### src/rtl/omem_write_buffer_pkg.sv
// Shared definitions for the OMEM write buffer: bus widths, FSM state encoding
// and the occupancy-counter width helper.
package omem_write_buffer_pkg;

  localparam int WB_BUS_W         = 32;
  localparam int WB_WIDTH_DEFAULT = WB_BUS_W;

  typedef enum logic {
    IDLE = 1'b0,
    BUS  = 1'b1
  } wbState_t;

  // The level counter must hold DEPTH itself, hence one bit more than the pointers.
  function automatic int levelWidth(input int depth);
    return $clog2(depth) + 1;
  endfunction

endpackage

### src/rtl/omem_write_buffer_sync_fifo.sv
// Synchronous FIFO holding buffered {address, data} words; the caller decides
// which pushes are accepted, so push and pop here are always honoured.
module sync_fifo
  import omem_write_buffer_pkg::*;
#(
  parameter int WIDTH = 64,
  parameter int DEPTH = 8
) (
  input  logic                          i_clock,
  input  logic                          i_reset,
  input  logic                          i_push,
  input  logic                          i_pop,
  input  logic [WIDTH-1:0]              i_data,
  output logic [WIDTH-1:0]              o_head,
  output logic [levelWidth(DEPTH)-1:0]  o_level,
  output logic                          o_empty,
  output logic                          o_full
);

  localparam int PTR_W = $clog2(DEPTH);
  localparam int LVL_W = levelWidth(DEPTH);

  logic [WIDTH-1:0] r_mem [DEPTH];
  logic [PTR_W-1:0] r_wrPtr;
  logic [PTR_W-1:0] r_rdPtr;
  logic [LVL_W-1:0] r_level;

  always_ff @(posedge i_clock) begin
    if (i_push) begin
      r_mem[r_wrPtr] <= i_data;
    end
  end

  // DEPTH is a power of two, so the pointers wrap by plain overflow.
  always_ff @(posedge i_clock) begin
    if (i_reset) begin
      r_wrPtr <= '0;
      r_rdPtr <= '0;
      r_level <= '0;
    end else begin
      if (i_push) r_wrPtr <= r_wrPtr + PTR_W'(1);
      if (i_pop)  r_rdPtr <= r_rdPtr + PTR_W'(1);
      case ({i_push, i_pop})
        2'b10:   r_level <= r_level + LVL_W'(1);
        2'b01:   r_level <= r_level - LVL_W'(1);
        default: r_level <= r_level;
      endcase
    end
  end

  assign o_head  = r_mem[r_rdPtr];
  assign o_level = r_level;
  assign o_empty = (r_level == '0);
  assign o_full  = (r_level == LVL_W'(DEPTH));

endmodule

### src/rtl/omem_write_buffer.sv
// Buffers vector-processor OMEM writes in a FIFO and drains them in order as
// Wishbone single writes; dropped writes raise a sticky overflow flag.
module omem_write_buffer
  import omem_write_buffer_pkg::*;
#(
  parameter int WB_WIDTH = WB_WIDTH_DEFAULT,
  parameter int DEPTH    = 8
) (
  input  logic                          Clock,
  input  logic                          Reset,
  input  logic                          iOMEM_WE,
  input  logic [WB_WIDTH-1:0]           iOMEM_ADDR,
  input  logic [WB_WIDTH-1:0]           iOMEM_DATA,
  input  logic                          iClearOverflow,
  output logic                          WB_CYC_O,
  output logic                          WB_STB_O,
  output logic                          WB_WE_O,
  output logic [WB_WIDTH-1:0]           WB_ADR_O,
  output logic [WB_WIDTH-1:0]           WB_DAT_O,
  input  logic                          WB_ACK_I,
  output logic                          oEmpty,
  output logic                          oFull,
  output logic [levelWidth(DEPTH)-1:0]  oLevel,
  output logic                          oOverflow
);

  localparam int LVL_W = levelWidth(DEPTH);

  wbState_t              r_state;
  logic                  r_cyc;
  logic                  r_stb;
  logic                  r_we;
  logic                  r_overflow;

  logic                  w_pop;
  logic                  w_push;
  logic                  w_drop;
  logic                  w_full;
  logic                  w_empty;
  logic [LVL_W-1:0]      w_level;
  logic [2*WB_WIDTH-1:0] w_head;

  // A full FIFO still takes a write when the head leaves in the same cycle.
  assign w_pop  = r_stb & WB_ACK_I;
  assign w_push = iOMEM_WE & (~w_full | w_pop);
  assign w_drop = iOMEM_WE & w_full & ~w_pop;

  sync_fifo #(
    .WIDTH (2*WB_WIDTH),
    .DEPTH (DEPTH)
  ) u_fifo (
    .i_clock (Clock),
    .i_reset (Reset),
    .i_push  (w_push),
    .i_pop   (w_pop),
    .i_data  ({iOMEM_ADDR, iOMEM_DATA}),
    .o_head  (w_head),
    .o_level (w_level),
    .o_empty (w_empty),
    .o_full  (w_full)
  );

  // The FSM looks at the registered level, so a write never bypasses the FIFO.
  always_ff @(posedge Clock) begin
    if (Reset) begin
      r_state    <= IDLE;
      r_cyc      <= 1'b0;
      r_stb      <= 1'b0;
      r_we       <= 1'b0;
      r_overflow <= 1'b0;
    end else begin
      if (w_drop)              r_overflow <= 1'b1;
      else if (iClearOverflow) r_overflow <= 1'b0;

      case (r_state)
        IDLE: begin
          if (w_level != '0) begin
            r_state <= BUS;
            r_cyc   <= 1'b1;
            r_stb   <= 1'b1;
            r_we    <= 1'b1;
          end
        end
        BUS: begin
          if (WB_ACK_I && !(w_level > LVL_W'(1) || iOMEM_WE)) begin
            r_state <= IDLE;
            r_cyc   <= 1'b0;
            r_stb   <= 1'b0;
            r_we    <= 1'b0;
          end
        end
        default: begin
          r_state <= IDLE;
          r_cyc   <= 1'b0;
          r_stb   <= 1'b0;
          r_we    <= 1'b0;
        end
      endcase
    end
  end

  assign WB_CYC_O  = r_cyc;
  assign WB_STB_O  = r_stb;
  assign WB_WE_O   = r_we;
  assign WB_ADR_O  = r_stb ? w_head[2*WB_WIDTH-1:WB_WIDTH] : '0;
  assign WB_DAT_O  = r_stb ? w_head[WB_WIDTH-1:0] : '0;
  assign oEmpty    = w_empty;
  assign oFull     = w_full;
  assign oLevel    = w_level;
  assign oOverflow = r_overflow;

endmodule

### config.mk
export PLATFORM = ihp-sg13g2
export DESIGN_NAME = omem_write_buffer
export DESIGN_NICKNAME = d
export VERILOG_FILES = /design/src/rtl/omem_write_buffer_pkg.sv /design/src/rtl/omem_write_buffer_sync_fifo.sv /design/src/rtl/omem_write_buffer.sv
export SDC_FILE = /design/constraint.sdc
export NUM_CORES = 1
export LEC_CHECK = 0
export CORE_AREA = 24 24 386 389
export CTS_CLUSTER_DIAMETER = 40
export DETAILED_ROUTE_END_ITERATION = 10
export DIE_AREA = 0 0 410 413
export DONT_BUFFER_PORTS = 1
export PLACE_DENSITY = 0.49
export REMOVE_ABC_BUFFERS = 1
export SYNTH_ARGS = -nofsm -noshare
export SYNTH_HDL_FRONTEND = slang
export SYNTH_SLANG_ARGS = --single-unit
### constraint.sdc
create_clock -name Clock -period 2 [get_ports Clock]
set_input_delay 0.1 -clock Clock [delete_from_list [all_inputs] [get_ports Clock]]
set_output_delay 0.1 -clock Clock [all_outputs]
set_load 0.01 [all_outputs]
==> metrics.txt, run 1 <==
IO buf count 0; tightest hold margin roughly 0.085 ns; capturing element type of the critical path primary output; Yosys Warn Count 1; Detail Route Antenna Nets 0; switching component of the power a little under 7 mW; Inserted Clock Buffers 179; combinational cell fraction of total power ~8.7%; Total GRT Usage 6.50%; internal power approximately 33 mW; Layout fillers 7181; Die X between 400 and 500 um; post-synthesis sequential element count ~530; Worst Setup Path Type flop to primary output; violated checks fanout limit; first-pass GRT wire length between 100000 and 150000 um; worst setup skew after layout 0.0267 ns; Max Transition Viols Final 0; placed insts just over 2000; final count of hold timing violations 0; wl on Metal2 between 40000 and 50000 um; CP Buf/Inv Count 3; period utilization about nine tenths; clock root buffer buf_16; switching part of the total power 17.0%; Worst Path Arrival about 1.7 ns; Relative slew margins approximately four fifths; Tmin final between 1.5 and 2 ns; register area approximately 26000 um2; stage delay of the slowest cell on the critical path about 0.30 ns; wire length per cell after detailed routing approximately 35 um; number of cells on the worst reg-to-reg path 7; Clock power frac between 40 and 50%; TritonCTS clock tree done; fraction of final layout cells with drive strength greater than 1 approximately 14%; RSZ-0062 raised after global routing false; sequential share of power 43.5%; most common cell after layout, fill and taps aside mux2_1; # setup viols final 0; top area cells in the synthesized netlist dfrbpq_1 57%, mux2_1 23%, mux4_1 11%, buf_16 3.2%, buf_1 1.5%; router iterations before antenna repair 4; nets about 2400; overflow left after global routing 0; area fraction of the dominant cell type after synthesis about 57%; Power, Total between 30 and 40 mW; library cell contributing the largest single delay on the critical path mux4_1; count of routing violations after the opening detailed-route iteration about 360; Setup crit start kind flop; required time at the endpoint of the critical path ~1.9 ns; post-CTS setup buffer count 0; pins over their fanout limit 1; Mean Syn Cell Area 29.4 um2; achievable clock frequency between 500 and 600 MHz; post-detail-place hpwl 60000 um; post-synth top area cell dfrbpq_1; outcome complete, but fails checks; max-cap check violation count 0; Final Instance Count excl. Fillers 2408; total leakage power 4980 nW; commonest non-fill, non-tap cells in the layout 580 x mux2_1, 528 x dfrbpq_1, 528 x tiehi; Die Outline Area around 170000 um2; initial antenna violation count 0; Cell variety after synth 29; Routed Wire Length between 80000 and 90000 um; count of H-tree levels built during CTS 5; number of global-route vias before repair 15600; Seq/Total Area, Yosys a little under three fifths; Floorplan Core Area roughly 130000 um2; largest net degree at the start of global routing 19; final total negative setup slack 0 ns; routed via count ~13000; post-synthesis to final-layout area growth 28.4%; maximum clock insertion buffer count 4; Peak VDD IR about 6.7 mV; cell chain of the critical path buf_8, buf_1, buf_2, mux4_1, mux2_1, and2_1; top-level port count roughly 140; Register-to-Register Setup Slack 0.21 ns; area of the mapped netlist between 40000 and 50000 um2; Sinks on Clock Net approximately 530; pwr/cell area about 680 nW/um2; maximum fanout along the worst path 8; residual DRC count 0; cell row count 95; WP depth 6; ratio of routed vias to standard cells around 5.6; clock-pin transition on the worst setup and hold timing paths about 0.020 ns; cells after synthesis around 1500; hold crit path type primary input to flop; Routed Metal4 length approximately 170 um; Clock Latency Late Sink between 0.4 and 0.5 ns; amount of wire on Metal3 after detailed routing between 30000 and 40000 um; Chip Height 413 um; slew at the pin closest to its max-slew limit ~0.45 ns; Hold Path Cell Cnt 4; kind of cell adding the most delay to the critical path buffers and inverters; Starting Density between 30% and 40%; antenna fix cells 0; area of the multi-input gates ~17000 um2; routability congestion estimate from global placement 0.474; tap cell instance count 0
-- area by class of cell --
| type | instances | area share [%] |
|---|---|---|
| tie | 528 | 6.55 |
| timing repair buffer | 250 | 5.10 |
| multi-input combinational | 834 | 28.4 |
| sequential | 528 | 44.2 |
| clock inverter | 61 | 0.698 |
| clock buffer | 203 | 15.0 |
| inverter | 4 | 0.0372 |
-- worst register-to-register path: cells and delay by family (launching register included) --
kind                   cells  stage delay, ns
DFF                        1            0.23
buffers and inverters      3            0.54
muxes                      1            0.18
and+or+nand+nor            3            0.73
-- registers in the layout (all words and copies together) (netlist names), named ones only --
signal / flops
WB_WE_O: 1
oOverflow: 1
r_state: 1
u_fifo.o_level: 4
u_fifo.r_mem: 512
u_fifo.r_rdPtr: 3
u_fifo.r_wrPtr: 3
-- repair_timing --
action,in CTS,in global routing
gates resized for setup,0,3
hold endpoints to repair,528,0
setup endpoints to repair,0,4
hold buffers,69,0
-- power by group through the flow --
| stage | Sequential, mW | Clock [mW] | Combinational [mW] |
|---|---|---|---|
| 3_3_place_gp | 17.4 | 0 | 3.33 |
| 5_1_grt | 17.5 | 19.7 | 3.81 |
| 3_5_place_dp | 17.4 | 0 | 3.35 |
| 4_1_cts | 17.3 | 19.2 | 3.56 |
| 6_report | 17.3 | 19.0 | 3.48 |
| 2_1_floorplan | 17.4 | 0 | 3.29 |
-- per-stage QoR --
stage / util (%) / cell area (um2) / worst slack [ns]
after floorplan: - / 46300 / -2.76
after global placement: 37.0 / 48100 / 0.186
after detailed placement: 37.0 / 48100 / 0.105
after CTS: 45.0 / 58400 / 0.0537
after global routing: 45.0 / 58500 / 0.0127
final: 45.0 / 58500 / 0.194
-- final timing paths --
check / end / start
worst max-delay path: WB_DAT_O[1] / flop
worst min-delay path: u_fifo.r_wrPtr[2] / iOMEM_WE
worst max register to register: u_fifo.r_mem[6][44] / WB_WE_O
worst min register to register: u_fifo.r_mem[4][3] / u_fifo.r_mem[4][3]
-- synth_stat cells --
| library cell | count |
|---|---|
| and4_1 | 2 |
| dfrbpq_1 | 528 |
| nor3_2 | 2 |
| buf_1 | 96 |
| a21oi_1 | 7 |
| nor3_1 | 3 |
| nand3_1 | 3 |
| nand4_1 | 7 |
| nor4_1 | 2 |
| buf_16 | 32 |
| inv_1 | 4 |
| nor2b_2 | 1 |
| xor2_1 | 3 |
| buf_4 | 3 |
| mux2_1 | 580 |
| mux4_1 | 128 |
| a22oi_1 | 2 |
| and3_2 | 1 |
| or3_1 | 1 |
| o21ai_1 | 3 |
| nor2b_1 | 4 |
| buf_8 | 29 |
| nand2_1 | 4 |
| tiehi | 1 |
| nor2_1 | 13 |
| and2_1 | 66 |
| a21o_1 | 1 |
| nand3b_1 | 1 |
| buf_2 | 21 |
-- layer usage --
metal / share of wire [%] / GRT usage (%) / up-vias
Metal5: 0 / 0 / -
Metal4: 0.20 / 0 / 0
Metal3: 48 / 11.6 / 24
Metal2: 52 / 14.7 / 6078
Metal1: - / - / 7369
-- cell families after synthesis --
kind of cell,Yosys count,synth area share (%)
mux,708,33.8
flops,528,56.8
buf+inv,185,6.78
simple gates,110,2.25
compound gates,13,0.275
xor+xnor,3,0.0956
other cells,1,0.0159
Note: power is estimated with default switching activity, not from simulation.
==> run 2: changes to the inputs <==
- CORE_AREA: 24 24 386 389 -> 24 24 344 347
- DIE_AREA: 0 0 410 413 -> 0 0 368 371
- PLACE_DENSITY: 0.49 -> 0.61
==> metrics.txt, run 2 (synthesis gave the netlist of run 1 again) <==
Max Transition Viols Final 0 (unchanged); Final Instance Count excl. Fillers 2392 (-0.66%); Starting Density 44.9% (+9.8 points); ratio of routed vias to standard cells 5.64 (+0.83%); commonest non-fill, non-tap cells in the layout 580 x mux2_1, 528 x tiehi, 527 x dfrbpq_1; fraction of final layout cells with drive strength greater than 1 12.8% (-0.91 points); Total GRT Usage 7.63% (+1.1 points); Die X 368 um (-10%); Hold Path Cell Cnt 4 (unchanged); cell chain of the critical path buf_8, buf_2, buf_1, mux4_1, mux2_1, and2_1; Layout fillers 4885 (-32%); IO buf count 0 (unchanged); Routed Wire Length 79400 um (-5.1%); Sinks on Clock Net 528 (unchanged); Worst Path Arrival 1.74 ns (+0.03 ns); routability congestion estimate from global placement 0.504 (+6.5%); amount of wire on Metal3 after detailed routing 38000 um (-4.7%); Final Cell Area 58000 um2 (-0.84%); Clock Latency Late Sink 0.40 ns (about the same); number of cells on the worst reg-to-reg path 7 (unchanged); maximum fanout along the worst path 8 (unchanged); Setup crit start kind flop; first-pass GRT wire length 120000 um (-4.0%); Relative slew margins 75.2% (-6.7 points); total leakage power 3240 nW (-35%); TritonCTS clock tree done; violated checks fanout limit; required time at the endpoint of the critical path 1.90 ns (about the same); Peak VDD IR 10.4 mV (+56%); Register-to-Register Setup Slack 0.16 ns (-0.05 ns); # setup viols final 0 (unchanged); Detail Route Antenna Nets 0 (unchanged); largest net degree at the start of global routing 19 (unchanged); number of global-route vias before repair 15700 (+0.37%); clock-pin transition on the worst setup and hold timing paths 0.02 ns (about the same); routed via count 13500 (+0.16%); final setup slack of the worst path 0.156 ns (-0.0381 ns); destination of the worst register-to-register timing path u_fifo.r_mem[1][40]; register name with the most flops u_fifo.r_mem; cell row count 84 (-12%); period utilization 92.2% (+1.9 points); antenna fix cells 0 (unchanged); maximum clock insertion buffer count 4 (unchanged); tap cell instance count 0 (unchanged); Cell Area, Placed 47900 um2 (-0.46%); final count of hold timing violations 0 (unchanged); wire length per cell after detailed routing 33.2 um (-4.5%); RSZ-0062 raised after global routing false; router iterations before antenna repair 4 (unchanged); post-CTS setup buffer count 0 (unchanged); worst setup skew after layout 0.0106 ns (-0.0161 ns); most common cell after layout, fill and taps aside mux2_1; count of routing violations after the opening detailed-route iteration 401 (+12%); wl on Metal2 41200 um (-5.5%); outcome complete, but fails checks; count of H-tree levels built during CTS 5 (unchanged); placed insts 2064 (-0.39%); max-cap check violation count 0 (unchanged); final total negative setup slack 0 ns (unchanged); origin of the critical flop-to-flop path WB_WE_O; pins over their fanout limit 1 (unchanged); Routed Metal4 length 115 um (-32%); top-level port count 143 (unchanged); slew at the pin closest to its max-slew limit 0.621 ns (+0.168 ns); max FFs per register 512 (unchanged); Floorplan Core Area 102000 um2 (-22%); Worst Setup Path Type flop to primary output; post-detail-place hpwl 57200 um (-4.7%); nets 2376 (-0.75%); end point of the worst hold path u_fifo.r_wrPtr[2]; residual DRC count 0 (unchanged); pwr/cell area 677 nW/um2 (-0.55%); stage delay of the slowest cell on the critical path 0.32 ns (+0.02 ns); clock root buffer buf_16; Inserted Clock Buffers 168 (-6.1%); achievable clock frequency 542 MHz (-2.1%); Chip Height 371 um (-10%); HP Start iOMEM_WE; Power, Total 39.2 mW (-1.4%); overflow left after global routing 0 (unchanged); library cell contributing the largest single delay on the critical path mux4_1; hold crit path type primary input to flop; Place WS 0.0924 ns (-0.0130 ns); capturing element type of the critical path primary output; initial antenna violation count 0 (unchanged); Tmin final 1.84 ns (+0.0381 ns); post-synthesis to final-layout area growth 27.3%; Die Outline Area 137000 um2 (-19%)
-- run 2: worst max-delay path by stage --
| stage | depth (start not counted) | end | startpoint |
|---|---|---|---|
| floorplan | 3 | WB_ADR_O[0] | flop |
| global placement | 7 | u_fifo.r_mem[1][51] | WB_WE_O |
| detailed placement | 7 | u_fifo.r_mem[1][40] | WB_WE_O |
| CTS | 6 | WB_DAT_O[25] | flop |
| global route | 6 | WB_DAT_O[29] | flop |
| finish | 6 | WB_ADR_O[20] | flop |
-- run 2: per-stage QoR --
step,hold WS [ns],utilization (%)
after floorplan,0.153,-
after global placement,0.163,47.2
after detailed placement,0.166,47.2
after CTS,0.0305,57.1
after global routing,0.0571,57.1
final,0.0984,57.1
-- run 2: what timing repair did --
action,in CTS,in global routing
gates resized for setup,1,4
setup endpoints to repair,5,12
hold endpoints to repair,528,0
hold buffers,69,0
pin swaps,0,1
-- run 2: metal layers --
layer | vias to the layer above | global-route usage [%] | part of all wire, %
Metal3 | 31 | 13.5 | 48
Metal4 | 0 | 0 | 0.14
Metal2 | 6153 | 17.4 | 52
Metal5 | - | 0 | 0
Metal1 | 7308 | - | -
-- run 2: area by class of cell --
class,count,area [um2],share of cell area [%]
inverter,4,21.8,0.0375
multi-input combinational,834,16600,28.6
timing repair buffer,243,2770,4.78
tie,528,3830,6.61
clock inverter,63,452,0.779
clock buffer,192,8450,14.6
sequential,528,25900,44.6
-- run 2: worst max-delay path, delay by kind of cell (launching register included) --
family	cells	cell delay [ns]
simple gates	1	0.11
flops	1	0.25
mux	2	0.45
buf+inv	3	0.54
-- run 2: power by group --
part	internal (mW)	switching, mW	total (mW)
logic	2.21	1.27	3.48
clock network	13.6	4.80	18.4
registers	16.7	0.616	17.3
==> run 3: changes to the inputs <==
- ABC_AREA: not set -> 1
- CORE_AREA: 24 24 344 347 -> 24 24 370 373
- DIE_AREA: 0 0 368 371 -> 0 0 394 397
- PLACE_DENSITY: 0.61 -> 0.6
==> metrics.txt, run 3 <==
outcome complete, but fails checks; violated checks fanout limit; period utilization 89.6% (-2.6 points); Routed Wire Length 112000 um (+42%); capturing element type of the critical path primary output; library cell contributing the largest single delay on the critical path dfrbpq_2; number of global-route vias before repair 23800 (+52%); Worst Setup Path Type flop to primary output; Die X 394 um (+7.1%); slew at the pin closest to its max-slew limit 0.380 ns (-0.241 ns); residual DRC count 0 (unchanged); pwr/cell area 627 nW/um2 (-7.3%); most frequent cells after synthesis 1170 x nand2_1, 528 x dfrbpq_1, 519 x nand2_2, 258 x nand2b_1, 258 x o21ai_1; destination of the worst register-to-register timing path u_fifo.r_mem[6][10]; Mean Syn Cell Area 15.6 um2 (-47%); initial antenna violation count 0 (unchanged); Yosys Warn Count 1 (unchanged); Die Outline Area 156000 um2 (+15%); maximum fanout along the worst path 8 (unchanged); total leakage power 3800 nW (+17%); Worst Path Arrival 1.69 ns (-0.05 ns); clock root buffer buf_16; Tmin final 1.79 ns (-0.0521 ns); Floorplan Core Area 119000 um2 (+17%); GR Metal3 Demand/Resource 16.3% (+2.8 points); post-synthesis to final-layout area growth 21.5%; top-level port count 143 (unchanged); stage delay of the slowest cell on the critical path 0.24 ns (-0.08 ns); area of the mapped netlist 53500 um2 (+17%); Peak VDD IR 33.8 mV (+220%); Post-synth top flop dfrbpq_1; post-detail-place hpwl 82800 um (+45%); end point of the worst hold path oOverflow; register name with the most flops u_fifo.r_mem; final total negative setup slack 0 ns (unchanged); post-synth top area cell dfrbpq_1; largest net degree at the start of global routing 17 (-2); utilization after layout 54.7% (-2.4 points); Power, Total 40.8 mW (+3.9%); Sinks on Clock Net 528 (unchanged); Total GRT Usage 9.35% (+1.7 points); tap cell instance count 0 (unchanged); Register-to-Register Setup Slack 0.27 ns (+0.11 ns); Cell Area, Placed 54900 um2 (+15%); Relative slew margins 84.8% (+9.6 points); IO buf count 0 (unchanged); count of routing violations after the opening detailed-route iteration 911 (+130%); maximum clock insertion buffer count 4 (unchanged); most common cell in the synthesized netlist nand2_1; top area cells in the synthesized netlist dfrbpq_1 48%, nand2_1 16%, nand2_2 11%, buf_16 4.6%, nand2b_1 4.4%; fraction of final layout cells with drive strength greater than 1 20.7% (+7.9 points); achievable clock frequency 558 MHz (+2.9%); # setup viols final 0 (unchanged); Max Transition Viols Final 0 (unchanged); final count of hold timing violations 0 (unchanged); cell occurring most often along the worst timing path buf_2; commonest non-fill, non-tap cells in the layout 1170 x nand2_1, 528 x tiehi, 526 x dfrbpq_1; hold crit path type primary input to flop; ratio of routed vias to standard cells 5.22 (-7.4%); Hold Path Cell Cnt 3 (-1); origin of the critical flop-to-flop path u_fifo.o_level[0]; antenna fix cells 0 (unchanged); cell row count 91 (+8.3%); HP Start iOMEM_WE; Setup crit start kind flop; overflow left after global routing 0 (unchanged); nets 4330 (+82%); post-synthesis sequential element count 528 (unchanged); Seq/Total Area, Yosys 48.3% (-8.4 points); grt peak-use layer Metal2; Cell variety after synth 25 (-14%); max FFs per register 512 (unchanged); required time at the endpoint of the critical path 1.90 ns (about the same); routed via count 22700 (+68%); Detail Route Antenna Nets 0 (unchanged); Starting Density 45.0% (+0.13 points); first-pass GRT wire length 171000 um (+42%); Inserted Clock Buffers 171 (+1.8%); pins over their fanout limit 1 (unchanged); GR Metal4 Demand/Resource 0% (unchanged); count of H-tree levels built during CTS 5 (unchanged); most common cell after layout, fill and taps aside nand2_1; worst setup skew after layout 0.0114 ns (+0.000846 ns); clock-pin transition on the worst setup and hold timing paths 0.02 ns (about the same); router iterations before antenna repair 4 (unchanged); routability congestion estimate from global placement 0.501 (-0.69%); Clock Latency Late Sink 0.40 ns (about the same); wire length per cell after detailed routing 25.9 um (-22%); area fraction of the dominant cell type after synthesis 48.3% (-8.4 points); cell chain of the critical path inv_2, buf_4, buf_2, buf_2, nand3_1, o21ai_1, nand2_1, a21oi_1; cells after synthesis 3436 (+120%); RSZ-0062 raised after global routing false; max-cap check violation count 0 (unchanged); number of cells on the worst reg-to-reg path 8 (+1); grt Metal2 use 21.5% (+4.1 points); Final Cell Area 65000 um2 (+12%); Chip Height 397 um (+7.0%); TritonCTS clock tree done; tightest hold margin 0.207 ns (+0.108 ns)
[run 3: cell count changes after synthesis, sizes merged, moves of 117 or more]
cell / before / now
buf: 181 / 298
mux2: 580 / 0
mux4: 128 / 0
nand2: 4 / 1689
nand2b: 0 / 258
nand3: 3 / 140
nor2: 13 / 147
o21ai: 3 / 258
[run 3: routing by layer]
| layer | wire length, um | part of all wire (%) |
|---|---|---|
| Metal2 | 58100 | 52 |
| Metal3 | 52800 | 47 |
| Metal4 | 1510 | 1.3 |
| Metal5 | 0 | 0 |
[run 3: how the worst max path moves through the flow]
stage               slack (ns)  depth (start not counted)            to  startpoint
detailed placement        0.29                          7  WB_ADR_O[21]        flop
CTS                      0.006                          8  WB_ADR_O[27]        flop
floorplan                -5.39                          6   WB_ADR_O[0]        flop
global route             0.006                          7   WB_ADR_O[6]        flop
finish                    0.21                          8  WB_DAT_O[11]        flop
global placement          0.28                          7  WB_ADR_O[21]        flop
[run 3: through the flow]
step           instances  setup slack (ns)
6_report            4346             0.208
5_1_grt             4346           0.00608
4_1_cts             4345           0.00582
3_5_place_dp        4018             0.294
3_3_place_gp        4018             0.276
2_1_floorplan       3665             -5.39
[run 3: layout make-up]
| class | count | area [um2] |
|---|---|---|
| repair buffers | 423 | 4220 |
| inverters | 27 | 185 |
| multi-input cells | 2582 | 22100 |
| flip-flops and latches | 528 | 25900 |
| clock inverters | 70 | 474 |
| clock buffers | 188 | 8330 |
| fillers | 6678 | 53900 |
| tie cells | 528 | 3830 |
[run 3: what timing repair did]
action,CTS,global route
endpoints found under the setup margin,49,51
resized for setup,20,36
setup buffers,0,0
endpoints found under the hold margin,528,0
hold buffers,69,0
[run 3: cell families after synthesis]
| kind of cell | Yosys count | synth area share [%] |
|---|---|---|
| AO/OA/AOI/OAI | 329 | 5.59 |
| buffers and inverters | 325 | 10.5 |
| flip-flops | 528 | 48.3 |
| other | 1 | 0.0136 |
| AND/OR/NAND/NOR | 2253 | 35.6 |
[run 3: power by group]
part | internal [mW] | switching [mW]
logic | 1.80 | 2.24
registers | 17.4 | 0.976
clock network | 13.5 | 4.90
[run 3: critical path, delay by kind of cell, from the launching register on]
kind / cells / cell delay (ns)
buffers and inverters: 4 / 0.60
DFF: 1 / 0.24
AOI/OAI and AO/OA: 2 / 0.23
and+or+nand+nor: 2 / 0.22
